**config.mk**
```make
export PLATFORM = asap7
export DESIGN_NAME = instruction_fetch
export DESIGN_NICKNAME = d
export VERILOG_FILES = /design/src/rtl/fetch_pkg.sv /design/src/rtl/fetch_fifo.sv /design/src/rtl/instruction_fetch.sv
export SDC_FILE = /design/constraint.sdc
export NUM_CORES = 1
export LEC_CHECK = 0
export ABC_AREA = 1
export BUFFER_PORTS_ARGS = -buffer_cell BUFx2_ASAP7_75t_R
export CORE_ASPECT_RATIO = 0.5
export CORE_MARGIN = 1
export CORE_UTILIZATION = 33
export CORNER = TC
export CTS_CLUSTER_DIAMETER = 10
export DETAILED_ROUTE_END_ITERATION = 7
export PLACE_DENSITY = 0.56
export SYNTH_ARGS = -nofsm -noshare
export SYNTH_HDL_FRONTEND = slang
export SYNTH_HIERARCHICAL = 1
export SYNTH_MINIMUM_KEEP_SIZE = 0
export SYNTH_SLANG_ARGS = --single-unit
```
**constraint.sdc**
```tcl
# times in ps, capacitances in fF
create_clock -name CLK -period 650 [get_ports CLK]
set_input_delay 65 -clock CLK [delete_from_list [all_inputs] [get_ports CLK]]
set_output_delay 65 -clock CLK [all_outputs]
set_load 2 [all_outputs]
```
**src/rtl/fetch_pkg.sv**
```systemverilog
// Shared types for the instruction fetch stage: FSM states, bus widths and
// the {pc, word} entry carried through the prefetch FIFO.
package fetch_pkg;

    localparam int unsigned FETCH_ADDR_W = 16;
    localparam int unsigned FETCH_DATA_W = 32;

    typedef enum logic [1:0] {
        IDLE  = 2'd0,
        RUN   = 2'd1,
        FLUSH = 2'd2
    } fetch_state_t;

    typedef struct packed {
        logic [FETCH_ADDR_W-1:0] pc;
        logic [FETCH_DATA_W-1:0] data;
    } fetch_entry_t;

endpackage

```
**src/rtl/fetch_fifo.sv**
```systemverilog
// Prefetch FIFO of fetch entries. Flush beats push and pop. When empty the
// head port keeps showing the last entry that was presented.
module fetch_fifo
    import fetch_pkg::*;
#(
    parameter int unsigned DEPTH = 4
) (
    input  logic         CLK,
    input  logic         RST,
    input  logic         push,
    input  fetch_entry_t push_data,
    input  logic         pop,
    input  logic         flush,
    output logic         full,
    output logic         empty,
    output fetch_entry_t head
);

    localparam int unsigned IDX_W = $clog2(DEPTH);
    localparam int unsigned PTR_W = IDX_W + 1;

    fetch_entry_t     mem_q [DEPTH];
    fetch_entry_t     hold_q;
    logic [PTR_W-1:0] wr_q, wr_d;
    logic [PTR_W-1:0] rd_q, rd_d;
    logic             push_ok;
    logic             pop_ok;

    assign empty   = (wr_q == rd_q);
    assign full    = (wr_q[PTR_W-1] != rd_q[PTR_W-1]) &&
                     (wr_q[IDX_W-1:0] == rd_q[IDX_W-1:0]);
    assign pop_ok  = pop && !empty;
    assign push_ok = push && (!full || pop_ok);
    assign head    = empty ? hold_q : mem_q[rd_q[IDX_W-1:0]];

    // Pointer next-state; flush empties the queue outright.
    always_comb begin
        wr_d = wr_q;
        rd_d = rd_q;
        if (flush) begin
            wr_d = '0;
            rd_d = '0;
        end else begin
            if (push_ok) wr_d = wr_q + PTR_W'(1);
            if (pop_ok)  rd_d = rd_q + PTR_W'(1);
        end
    end

    // Pointer and hold registers; hold tracks the presented head.
    always_ff @(posedge CLK) begin
        if (RST) begin
            wr_q   <= '0;
            rd_q   <= '0;
            hold_q <= '0;
        end else begin
            wr_q <= wr_d;
            rd_q <= rd_d;
            if (!empty) hold_q <= mem_q[rd_q[IDX_W-1:0]];
        end
    end

    // Entry storage; contents are only observed through valid pointers.
    always_ff @(posedge CLK) begin
        if (!flush && push_ok) mem_q[wr_q[IDX_W-1:0]] <= push_data;
    end

endmodule

```
**src/rtl/instruction_fetch.sv**
```systemverilog
// Instruction fetch stage: PC, ROM addressing, prefetch FIFO and decoder
// handshake with redirect/flush. Optional perf counters under FETCH_PERF_EN.
module instruction_fetch
    import fetch_pkg::*;
#(
    parameter int unsigned       ADDR_W   = FETCH_ADDR_W,
    parameter int unsigned       DATA_W   = FETCH_DATA_W,
    parameter int unsigned       DEPTH    = 4,
    parameter logic [ADDR_W-1:0] RESET_PC = '0
) (
    input  logic              CLK,
    input  logic              RST,
    input  logic              enable,
    output logic [ADDR_W-1:0] rom_address,
    input  logic [DATA_W-1:0] rom_data,
    input  logic              redirect_valid,
    input  logic [ADDR_W-1:0] redirect_pc,
    output logic              instr_valid,
    input  logic              instr_ready,
    output logic [DATA_W-1:0] instr_data,
    output logic [ADDR_W-1:0] instr_pc,
    output logic [1:0]        fetch_state
`ifdef FETCH_PERF_EN
    ,
    output logic [31:0]       perf_fetch_count,
    output logic [31:0]       perf_stall_count
`endif
);

    fetch_state_t      state_q, state_d;
    logic [ADDR_W-1:0] pc_q, pc_d;
    logic              fifo_full;
    logic              fifo_empty;
    logic              pop_c;
    logic              push_c;
    fetch_entry_t      push_entry;
    fetch_entry_t      head_entry;

    assign pop_c  = instr_valid && instr_ready;
    assign push_c = (state_q == RUN) && enable && !redirect_valid &&
                    (!fifo_full || pop_c);

    assign push_entry.pc   = FETCH_ADDR_W'(pc_q);
    assign push_entry.data = FETCH_DATA_W'(rom_data);

    // FSM next-state and PC update; redirect overrides everything.
    always_comb begin
        state_d = state_q;
        pc_d    = pc_q;
        case (state_q)
            IDLE:    if (enable)  state_d = RUN;
            RUN:     if (!enable) state_d = IDLE;
            FLUSH:   state_d = enable ? RUN : IDLE;
            default: state_d = IDLE;
        endcase
        if (push_c) pc_d = pc_q + ADDR_W'(1);
        if (redirect_valid) begin
            state_d = FLUSH;
            pc_d    = redirect_pc;
        end
    end

    // State and PC registers.
    always_ff @(posedge CLK) begin
        if (RST) begin
            state_q <= IDLE;
            pc_q    <= RESET_PC;
        end else begin
            state_q <= state_d;
            pc_q    <= pc_d;
        end
    end

    fetch_fifo #(
        .DEPTH (DEPTH)
    ) u_fifo (
        .CLK       (CLK),
        .RST       (RST),
        .push      (push_c),
        .push_data (push_entry),
        .pop       (pop_c),
        .flush     (redirect_valid),
        .full      (fifo_full),
        .empty     (fifo_empty),
        .head      (head_entry)
    );

    assign rom_address = pc_q;
    assign instr_valid = !fifo_empty;
    assign instr_data  = DATA_W'(head_entry.data);
    assign instr_pc    = ADDR_W'(head_entry.pc);
    assign fetch_state = state_q;

`ifdef FETCH_PERF_EN
    logic [31:0] perf_fetch_q;
    logic [31:0] perf_stall_q;
    logic        stall_c;

    assign stall_c = (state_q == RUN) && enable && !redirect_valid &&
                     fifo_full && !pop_c;

    // Push and full-stall counters; free-running, survive redirects.
    always_ff @(posedge CLK) begin
        if (RST) begin
            perf_fetch_q <= '0;
            perf_stall_q <= '0;
        end else begin
            if (push_c)  perf_fetch_q <= perf_fetch_q + 32'd1;
            if (stall_c) perf_stall_q <= perf_stall_q + 32'd1;
        end
    end

    assign perf_fetch_count = perf_fetch_q;
    assign perf_stall_count = perf_stall_q;
`endif

endmodule

```
---- After elaboration in Yosys (flattened, before gate mapping) ----
Memory sizes are Yosys's and may differ from the RTL's. A register that Yosys moved wholly into a read port is not among the register bits.
Index checks and enable logic that the tools add are counted.
operators by class
  add/subtract/negate cells ............... 3
  reduce and logical (&&, ||, !) cells .... 18
  mux-type cells .......................... 12
  equal/unequal tests ..................... 9
operator list
  cell                                                                    count
  48-bit two-way mux                                                      1
  16-bit two-way mux                                                      2
  16-bit by 1-bit adder with 16-bit output (second input constant)        1
  2-bit two-way mux                                                       5
  1-bit logical AND                                                       8
  3-bit by 1-bit adder with 3-bit output (second input constant)          2
  3-bit != test (second input constant)                                   2
  2-bit case mux with 3 select lines                                      1
  2-bit != test (second input constant)                                   2
  2-bit AND reduction                                                     2
  3-bit equality test                                                     1
  1-bit zero test                                                         3
  1-bit two-way mux                                                       3
  2-bit by 1-bit equality test with 1-bit output (second input constant)  1
  2-bit equality test                                                     1
  2-bit equality test (second input constant)                             1
  2-bit zero test                                                         1
  1-bit logical OR                                                        2
  2-bit nonzero test                                                      1
  2-bit OR reduction                                                      1
  1-bit != test                                                           1
storage, ports and cells
  logic and storage cells ................. 50
  input port bits ......................... 53
  memories ................................ 1
  memory bits (writable) .................. 192
  output and inout port bits .............. 67
  flip-flop bits (word level) ............. 72
memories
  name          depth  bits a word  rd ports  clocked after Yosys merged registers in  wr ports  line              source
  u_fifo.mem_q  4      48           1         1                                        1         fetch_fifo.sv:22  fetch_entry_t mem_q [DEPTH];

---- Logic depth before layout (Yosys ltp) ----
Gate-level depths: netlist (run 1).
  word-level depth ........................ 9
  gate-level depth with buffers ........... 15
  gate-level depth less buffers ........... 11

---- By module ----
Netlist (run 1), hierarchy kept.
by module, submodules not included
  module             area an instance (um^2)  seq. area each (um^2)  instances  cells each
  fetch_fifo         187.120                  72.317                 1          1539
  instruction_fetch  19.916                   5.249                  1          163

---- Least setup slack after synthesis (run 1) ----
No wires, ideal clock.
  path type ............................... flip-flop to flip-flop
  start point ............................. register u_fifo.wr_q[1]
  end point ............................... memory u_fifo/mem_q[3][39] (netlist name)
  clock period less this slack ............ 471.4 ps
  buffers on the path ..................... 3
  library setup time ...................... 20.6 ps
  slack ................................... 178.6 ps
  cell stages (with the launch flop) ...... 14
  arrival time ............................ 450.8 ps
  data required time ...................... 629.4 ps
  path through ............................ DFFHQNx1 XNOR2x2 NAND2x2 NOR2x1 BUFx2 OAI21x1 NAND3x2 INVx4 OAI21x1 NOR2x1 BUFx3 BUFx3 NAND3x1 NAND2x1
between the ends
  longest elaborated chain between the ends .. 9
  elaborated cells between the ends (all ways) .. 14
  those cells by class .................... eq/ne: 2; mux: 2; reduce/logical: 10
RTL lines
  item                                     line                     source
  start: declaration                       fetch_fifo.sv:24         logic [PTR_W-1:0] wr_q, wr_d;
  start signal: assignment                 fetch_fifo.sv:56         wr_q <= wr_d;
  3-bit equality test                      fetch_fifo.sv:29         assign empty = (wr_q == rd_q);
  net fifo_empty                           instruction_fetch.sv:33  logic fifo_empty;
  1-bit zero test                          instruction_fetch.sv:89  assign instr_valid = !fifo_empty;
  1-bit logical AND                        instruction_fetch.sv:39  assign pop_c = instr_valid && instr_ready;
  1-bit logical OR                         instruction_fetch.sv:41  (!fifo_full || pop_c);
  1-bit logical AND                        instruction_fetch.sv:40  assign push_c = (state_q == RUN) && enable && !redirect_valid &&
  net push_c                               instruction_fetch.sv:35  logic push_c;
  1-bit logical AND                        fetch_fifo.sv:33         assign push_ok = push && (!full || pop_ok);
  1-bit logical AND                        fetch_fifo.sv:64         if (!flush && push_ok) mem_q[wr_q[IDX_W-1:0]] <= push_data;
  1-bit two-way mux                        fetch_fifo.sv:64
  1-bit two-way mux (implied by the code)  fetch_fifo.sv:64
  end: declaration                         fetch_fifo.sv:22
The timed path passes the listed nets, and every way through them passes these cells.

---- Worst setup path after layout (run 1) ----
  start point ............................. register u_fifo.wr_q[2]
  end point ............................... memory u_fifo/mem_q[3][42] (netlist name)
between the ends
  longest elaborated chain between the ends .. 9
  elaborated cells between the ends (all ways) .. 14
  those cells by class .................... eq/ne: 2; mux: 2; reduce/logical: 10
RTL lines
  item                                     line                     source
  1-bit != test                            fetch_fifo.sv:30         assign full = (wr_q[PTR_W-1] != rd_q[PTR_W-1]) &&
  1-bit logical AND                        fetch_fifo.sv:30
  net fifo_full                            instruction_fetch.sv:32  logic fifo_full;
  1-bit zero test                          instruction_fetch.sv:41
  1-bit logical OR                         instruction_fetch.sv:41
  1-bit logical AND                        instruction_fetch.sv:40
  net push_c                               instruction_fetch.sv:35
  1-bit logical AND                        fetch_fifo.sv:33
  1-bit logical AND                        fetch_fifo.sv:64
  1-bit two-way mux                        fetch_fifo.sv:64
  1-bit two-way mux (implied by the code)  fetch_fifo.sv:64
The timed path passes the listed nets, and every way through them passes these cells.

==> results of run 1 <==
-- critical path: cells and delay by family, from the launching register on --
family                 cells  cell delay [ps]
XOR/XNOR                   1               45
AND/OR/NAND/NOR            5              139
AO/OA/AOI/OAI              2               44
buffers and inverters      5              222
flip-flops                 1               62
-- worst paths after layout --
| check | startpoint | end | slack [ps] | cells after the start |
|---|---|---|---|---|
| worst min-delay path | redirect_pc[5] | rom_address[5] | 5 | 3 |
| worst max register to register | u_fifo/wr_q[2] | u_fifo/mem_q[3][42] | 107 | 13 |
| worst max-delay path | u_fifo/wr_q[2] | u_fifo/mem_q[3][42] | 107 | 13 |
| worst min register to register | u_fifo/mem_q[3][26] | u_fifo/mem_q[3][26] | 63 | 3 |
-- cell usage in the layout, fill, tap and decap left out, types with 21 or more instances in the layout --
master      n
AND2x2     55
AO21x1    339
AOI21x1    21
BUFx2     132
BUFx3      28
DFFHQNx1  265
INVx1     167
NAND2x1   272
NAND3x1    99
NOR2x1     35
OAI21x1   104
OR3x1     146
-- cell families after synthesis --
group	Yosys count
simple gates	623
compound gates	482
buf+inv	322
flops	266
xor+xnor	9
-- through the flow --
step,area (µm²),cells,utilization [%],worst slack [ps]
6_report,220,1914,35.5,107
4_1_cts,220,1913,35.4,72.7
2_1_floorplan,207,1702,-,179
3_3_place_gp,213,1874,34.3,82.4
5_1_grt,220,1914,35.5,81.7
3_5_place_dp,213,1874,34.3,74.0
-- registers in the layout, indices dropped and copies added, names as in the netlist, named ones only --
| signal | cells |
|---|---|
| u_fifo/mem_q | 192 |
| rom_address | 16 |
| fetch_state | 2 |
| u_fifo/rd_q | 3 |
| u_fifo/wr_q | 3 |
| u_fifo/hold_q | 48 |
-- routing by layer --
layer / share of wire (%) / wire (µm) / GRT usage [%]
M7: 0 / 0 / 0
M6: 0 / 0 / 0
M5: 2.8 / 145 / 1.35
M4: 6.3 / 323 / 1.34
M3: 48 / 2460 / 16.8
M2: 42 / 2160 / 19.8
-- cell type report --
cell class	instances	area, µm²
fill	3043	401
clock inverter	2	0.219
clock buffer	26	6.25
multi-input combinational	1114	111
timing repair buffer	159	12.2
sequential	266	77.6
tap	163	4.75
inverter	184	8.38
-- power breakdown --
| group | switching [mW] | total (mW) | internal, mW |
|---|---|---|---|
| clock | 0.181 | 0.380 | 0.200 |
| sequential | 0.0147 | 0.540 | 0.525 |
| combinational | 0.0678 | 0.135 | 0.0675 |
==> run_results.csv, run 1 <==
group,metric,value,unit
sta,rsz0062_at_grt,"no",
yosys,synth_cell_types,30,
sta,setup_tns,0,ps
route,ant_nets,0,
yosys,synth_cells,1702,
die,die_y,19.7,µm
worst_setup_path,critPathLaunchType,"flip-flop",
route,drtIter0Drc,232,
yosys,synthesis.nets,1755,
clock_network,cts_tree,"done",
die,die_area,738,µm²
pwr,powerDensity,4800,nW/µm²
flow_run,max_cap_viol_count,0,
clock_network,insertion_delay,86,ps
pwr,ir_drop,1.91,mV
yosys,synth.most_common_cell,"AO21x1",
clock_network,postCtsSetupRepairBufs,0,
yosys,yosys-top-cells-count,"339 x AO21x1, 272 x NAND2x1, 266 x DFFHQNx1, 173 x INVx1, 146 x OR3x1",
clock_network,htree_levels,1,
route,routed_wl,5100,µm
sta,hold_viol_final,0,
yosys,synthAdderAreaFrac,0,%
yosys,synth_top_area_share,37.5,%
global_route,grt_pass1_vias,13300,
yosys,synthFlopType,"DFFHQNx1",
pwr,fin_total_pwr,1.06,mW
sta,period_needed,543,ps
placement,hpwl,2920,µm
clock_network,clkTransAtPathRegs,18,ps
yosys,synth_comb_area_leader,"simple AND/OR/NAND/NOR gates",
sta,slew_viol_final,0,
final_layout,syn_to_final_growth,6.32,%
sta,fin_crit_sh,83.5,%
status,outcome,"completed",
clock_network,clk_path_buf_depth,3,
yosys,synth_top_area_cell,"DFFHQNx1",
global_route,grt_usage,8.13,%
route,wire_per_inst,2.66,µm
global_route,grt_pass1_wl,7540,µm
route,remaining_drc_errors,0,
yosys,synth_area,207,µm²
worst_setup_path,crit_chain,"XOR2x2 > BUFx3 > INVx1 > NOR2x2 > OAI21x1 > NAND3x2 > INVx4 > OAI21x1 > BUFx3 > NOR2x1 > BUFx3 > NAND3x1 > NAND2x1",
route,num_vias,14500,
yosys,synth_xor_area_share,0.704,%
die,num_rows,65,
global_route,grt_start_max_net_pins,97,
yosys,yosysSeqAreaShare,37.5,%
final_layout,fin_nets,1794,
yosys,synthSimpleGateAreaFrac,30.2,%
die,initial_core_util,33.4,%
sta,slew_headroom,20.3,%
die,core_area,621,µm²
worst_setup_path,worstPathRequired,727,ps
clock_network,cts_root_buf,"BUFx8",
clock_network,cts_hold_buffers,11,
worst_setup_path,crit_fanout,35,
global_route,grt_overflow_total,0,
yosys,yosys_warnings,33,
yosys,synth_compound_area_share,22.6,%
sta,fmax,1.84,GHz
route,drt_first_pass_iters,6,
pwr,power_leakage,199,nW
sta,max_slew.worst_pin.slew,255,ps
yosys,async_flop_share,0,%
yosys,synth_area_leaders,"DFFHQNx1 37%, AO21x1 14%, NAND2x1 11%, NAND3x1 7.7%, OR3x1 6.2%",
die,pin_count,120,
worst_setup_path,endpoint_kind,"flip-flop",
sta,fin_worst_skew,7.59,ps
clock_network,cts_resized,0,
worst_setup_path,arrival,620,ps
placement,portBuffers,119,
sta,setup_viol,0,
min_path,hp-class,"primary input to flip-flop",
worst_setup_path,path_common_cell,"BUFx3",
sta,hold-worst-slack,4.68,ps
final_layout,num_antenna_cells,0,
worst_setup_path,path_class,"flip-flop to flip-flop",
die,die_w,37.4,µm
worst_setup_path,cpPeakStageDelay,81,ps
final_layout,layout-drive-gt1-share,16.0,%
worst_setup_path,cp_slowest_cell,"BUFx3",
placement,gp_congestion,0.535,
clock_network,clock-sinks,266,
route,avgViaCountPerCell,7.56,
yosys,avgSynthCellArea,0.122,µm²
yosys,synth-seq-cells,266,
clock_network,numCtsBuffers,16,
No activity file was read; power rests on OpenSTA's default activity.
==> run 2, diff against run 1 <==
- clock period: 650 -> 550 ps (I/O delays scaled with it)
==> run 2 against run 1 <==
  * Cell count grew 1.6%
  * Sequential cell count is the same
  * Critical path depth is the same
  * Sequential share of layout area shrank 0.41 points
  * Power grew 18%
  * Critical endpoint is now u_fifo/mem_q[1][20]
  * Largest power group unchanged
==> run_results.csv, run 2 (synthesis gave the netlist of run 1 again) <==
group,metric,value,unit
pwr,internal_power,0.935,mW
clock_network,cts_resized,0,
route,drt_first_pass_iters,4,
clock_network,cts_root_buf,"BUFx8",
sta,setup_viol,0,
pwr,power_frac_seq,51.2,%
clock_network,insertion_delay,86,ps
placement,dp.cells,1872,
die,initial_core_util,33.4,%
sta,fin_crit_sh,92.3,%
route,wire_per_inst,2.59,µm
route,wl_m2,2150,µm
worst_setup_path,worstPathRequired,619,ps
status,outcome,"completed",
placement,portBuffers,119,
route,remaining_drc_errors,0,
clock_network,numCtsBuffers,16,
route,drtIter0Drc,237,
pwr,p_comb_share,13.2,%
route,ant_nets,0,
sta,max_slew.worst_pin.slew,266,ps
pwr,power.switching,0.310,mW
final_layout,syn_to_final_growth,7.57,%
worst_setup_path,cpPeakStageDelay,81,ps
final_layout,final_cells,1944,
final_layout,layout-drive-gt1-share,17.5,%
die,pin_count,120,
placement,hpwl,2870,µm
clock_network,cts_tree,"done",
pwr,power_leakage,201,nW
final_layout,largest_reg_flops,192,
global_route,grt_usage,8.01,%
die,die_area,738,µm²
final_layout,layout_common_cells,"339 x AO21x1, 272 x NAND2x1, 265 x DFFHQNx1, 167 x INVx1, 164 x BUFx2",
sta,layout_setup_ws,42.3,ps
final_layout,post-route-util,35.9,%
sta,rsz0062_at_grt,"no",
sta,slew_viol_final,0,
worst_setup_path,crit_fanout,38,
worst_setup_path,crit_buf_inv,4,
placement,gp_congestion,0.547,
worst_setup_path,path_delay_family,"buffers and inverters",
route,routed_wl,5030,µm
placement,dp_slack,44.0,ps
global_route,grt_pass1_wl,7450,µm
worst_setup_path,crit_chain,"XNOR2x1 > NAND2x2 > NOR2x1 > OAI21x1 > NAND3x2 > INVx4 > INVx1 > AOI21x1 > BUFx3 > NAND2x1 > BUFx6f > OAI21x1 > NAND2x1",
pwr,ir_drop,2.14,mV
sta,hold_viol_final,0,
global_route,grt_pass1_vias,13100,
worst_setup_path,endpoint_kind,"flip-flop",
route,avgViaCountPerCell,7.46,
die,num_rows,65,
flow_run,max_cap_viol_count,0,
sta,fin_worst_skew,7.78,ps
die,core_area,621,µm²
route,wl_m3,2430,µm
global_route,grt_start_max_net_pins,97,
worst_setup_path,cp_slowest_cell,"DFFHQNx1",
clock_network,clock-sinks,266,
sta,slew_headroom,17.0,%
clock_network,clk_path_buf_depth,3,
route,wl_m4,320,µm
die,die_w,37.4,µm
worst_setup_path,critPathLaunchType,"flip-flop",
final_layout,final_common_cell,"AO21x1",
pwr,clkPwrFrac,35.6,%
worst_setup_path,arrival,576,ps
pwr,powerDensity,5590,nW/µm²
clock_network,clkTransAtPathRegs,19,ps
min_path,hp-class,"primary input to flip-flop",
pwr,p_sw_share,24.9,%
global_route,grt_overflow_total,0,
sta,fmax,1.97,GHz
final_layout,fin_nets,1824,
final_layout,fillCellCount,2983,
sta,setup_tns,0,ps
worst_setup_path,path_class,"flip-flop to flip-flop",
die,die_y,19.7,µm
clock_network,htree_levels,1,
sta,period_needed,508,ps
final_layout,num_antenna_cells,0,
route,num_vias,14500,
==> run 2: cell count changes in the layout (fill, tap and decap cells not counted), moves of 2 or more <==
cell and delta:
BUFx3 -6, CKINVDCx5p33 +2, BUFx6f +4, BUFx2 +32
==> run 2: worst min-delay path, cell delays in order <==
cell and delay [ps]:
BUFx2 21, NAND3x1 16, NAND2x1 9
==> run 2: area by class of cell <==
class	instances	area (µm²)	area share [%]
inverter	184	8.38	3.76
clock buffer	26	6.15	2.76
sequential	266	77.6	34.8
tap	163	4.75	2.13
timing repair buffer	189	14.5	6.49
clock inverter	2	0.642	0.288
multi-input combinational	1114	111	49.7
==> run 2: power groups by stage <==
stage	Sequential, mW	Clock (mW)	Combinational [mW]
after CTS	0.639	0.446	0.164
after floorplan	0.656	0	0.133
after global routing	0.639	0.463	0.172
after global placement	0.658	0	0.159
after detailed placement	0.658	0	0.159
final	0.638	0.443	0.164
==> run 2: final timing paths <==
path / startpoint / to / slack [ps] / cells after the start
setup / recovery: u_fifo/wr_q[0] / u_fifo/mem_q[1][20] / 42 / 13
setup reg to reg: u_fifo/wr_q[0] / u_fifo/mem_q[1][20] / 42 / 13
hold reg to reg: u_fifo/mem_q[3][20] / u_fifo/mem_q[3][20] / 63 / 3
hold / removal: rom_data[3] / u_fifo/mem_q[1][3] / 1 / 3
==> run 2: through the flow <==
step                      area (µm²)  power, mW  hold slack [ps]
after global routing             223       1.27            0.177
final                            223       1.25             1.48
after detailed placement         213      0.817             62.8
after global placement           213      0.817             62.3
after CTS                        222       1.25           0.0351
after floorplan                  207      0.789             61.4
==> run 2: repair_timing <==
action,CTS,global route
hold buffers,41,3
setup buffers,0,0
endpoints found under the hold margin,55,3
==> run 2: routing by layer <==
layer  GRT usage, %  share of wire, %  vias to the layer above
M6                0                 0                        0
M5             1.21               2.6                        0
M1                -                 -                     5678
M4             1.40               6.4                      140
M3             16.6                48                      643
M7                0                 0                        -
M2             19.5                43                     8050
==> run 3, diff against run 2 <==
==> constraint.sdc (replaced) <==
# times in ps, capacitances in fF
create_clock -name CLK -period 550 [get_ports CLK]
set_input_delay 110 -clock CLK [delete_from_list [all_inputs] [get_ports CLK]]
set_output_delay 110 -clock CLK [all_outputs]
set_load 1 [all_outputs]
==> run 3 against run 2 <==
  * Count of clock-buffer cells in the layout up 1
  * Sequential power about the same
  * Sequential share of layout area up 0.46 points
  * Clock power up 2%
  * Critical path type is now flip-flop to primary output
==> run_results.csv, run 3 (synthesis gave the netlist of run 1 again) <==
group,metric,value,unit
status,outcome,"completed",
route,drt_first_pass_iters,4,
sta,hold-worst-slack,44.6,ps
worst_setup_path,r2r_start,"u_fifo/wr_q[0]",
sta,fin_worst_skew,9.73,ps
clock_network,postCtsSetupRepairBufs,0,
sta,period_needed,529,ps
final_layout,final_cells,1903,
clock_network,insertion_delay,88,ps
route,wire_per_inst,2.66,µm
worst_setup_path,endpoint_kind,"primary output",
route,wl_m3,2490,µm
worst_setup_path,crit_start,"u_fifo/wr_q[0]",
final_layout,largest_reg_flops,192,
worst_setup_path,cp_slowest_cell,"DFFHQNx1",
final_layout,layout-drive-gt1-share,15.5,%
route,wl_m2,2130,µm
worst_setup_path,path_delay_family,"buffers and inverters",
min_path,hold_path_startpoint,"redirect_pc[2]",
pwr,ir_drop,2.28,mV
worst_setup_path,crit_buf_inv,2,
placement,hpwl,2920,µm
sta,max_slew.worst_pin.slew,215,ps
die,die_w,37.4,µm
final_layout,num_antenna_cells,0,
worst_setup_path,arrival,419,ps
sta,rsz0062_at_grt,"no",
sta,setup_viol,0,
global_route,grt_usage,8.11,%
clock_network,cts_tree,"done",
die,core_area,621,µm²
worst_setup_path,cpPeakStageDelay,78,ps
final_layout,fillCellCount,3009,
placement,gp_congestion,0.537,
flow_run,max_cap_viol_count,0,
die,die_y,19.7,µm
sta,fin_crit_sh,96.3,%
final_layout,final_common_cell,"AO21x1",
sta,layout_setup_ws,20.6,ps
worst_setup_path,path_class,"flip-flop to primary output",
final_layout,fin_nets,1784,
clock_network,cts_root_buf,"BUFx8",
final_layout,layout_common_cells,"339 x AO21x1, 272 x NAND2x1, 265 x DFFHQNx1, 167 x INVx1, 146 x OR3x1",
route,avgViaCountPerCell,7.52,
die,pin_count,120,
clock_network,htree_levels,1,
worst_setup_path,crit_chain,"XNOR2x1 > NAND2x2 > NOR2x1 > BUFx4 > AO21x1 > NAND2x1 > BUFx2",
clock_network,clkTransAtPathRegs,20,ps
die,num_rows,65,
min_path,hp-class,"primary input to flip-flop",
global_route,grt_pass1_wl,7550,µm
clock_network,numCtsBuffers,17,
sta,slew_headroom,32.9,%
final_layout,syn_to_final_growth,6.15,%
pwr,powerDensity,5670,nW/µm²
placement,dp.cells,1875,
global_route,grt_pass1_vias,13400,
global_route,grt_overflow_total,0,
pwr,power_leakage,199,nW
die,initial_core_util,33.4,%
worst_setup_path,crit_fanout,51,
sta,setup_tns,0,ps
route,ant_nets,0,
worst_setup_path,critPathLaunchType,"flip-flop",
clock_network,clk_path_buf_depth,3,
sta,slew_viol_final,0,
route,drtIter0Drc,229,
sta,hold_viol_final,0,
placement,portBuffers,119,
route,routed_wl,5060,µm
pwr,fin_total_pwr,1.25,mW
route,remaining_drc_errors,0,
die,die_area,738,µm²
route,wl_m4,303,µm
route,num_vias,14300,
placement,dp_slack,52.5,ps
global_route,grt_start_max_net_pins,97,
worst_setup_path,worstPathRequired,440,ps
sta,fmax,1.89,GHz
clock_network,clock-sinks,266,
## run 3: per-stage QoR
step,instance area (µm²),utilization (%)
final,220,35.4
after floorplan,207,-
after global placement,213,34.3
after global routing,220,35.4
after CTS,220,35.4
after detailed placement,213,34.3
## run 3: final timing paths
| check | cells after the start | endpoint | slack (ps) |
|---|---|---|---|
| worst min-delay path | 3 | rom_address[2] | 45 |
| worst min register to register | 3 | u_fifo/mem_q[3][28] | 63 |
| worst max-delay path | 7 | instr_data[26] | 21 |
| worst max register to register | 11 | u_fifo/mem_q[1][18] | 47 |
## run 3: repair_timing
| action | 4_1_cts | 5_1_grt |
|---|---|---|
| hold endpoints to repair | 0 | 0 |
| setup endpoints to repair | 0 | 6 |
| resized for setup | 0 | 1 |
| hold buffers | 0 | 0 |
## run 3: metal layers
metal / vias to the layer above / part of all wire, % / GRT usage, %
M5: 0 / 2.8 / 1.28
M2: 7963 / 42 / 19.3
M7: - / 0 / 0
M1: 5596 / - / -
M6: 0 / 0 / 0
M4: 133 / 6.0 / 1.37
M3: 616 / 49 / 17.1
## run 3: where the power goes
part / internal (mW) / switching [mW]
Clock: 0.241 / 0.210
Combinational: 0.0788 / 0.0778
Sequential: 0.622 / 0.0171
Total: 0.942 / 0.305
## run 3: layout make-up
type	count	area (µm²)	area share, %
Clock buffer	27	6.42	2.92
Clock inverter	1	0.321	0.146
Timing Repair Buffer	148	11.6	5.27
Tap cell	163	4.75	2.16
Inverter	184	8.38	3.81
Multi-Input combinational cell	1114	111	50.4
Sequential cell	266	77.6	35.3
## run 3: worst register-to-register path: cells and delay by family (launching register included)
family,cells,stage delay [ps]
AND/OR/NAND/NOR,6,161
AO/OA/AOI/OAI,2,89
XOR/XNOR,1,42
flip-flops,1,78
buffers and inverters,2,117
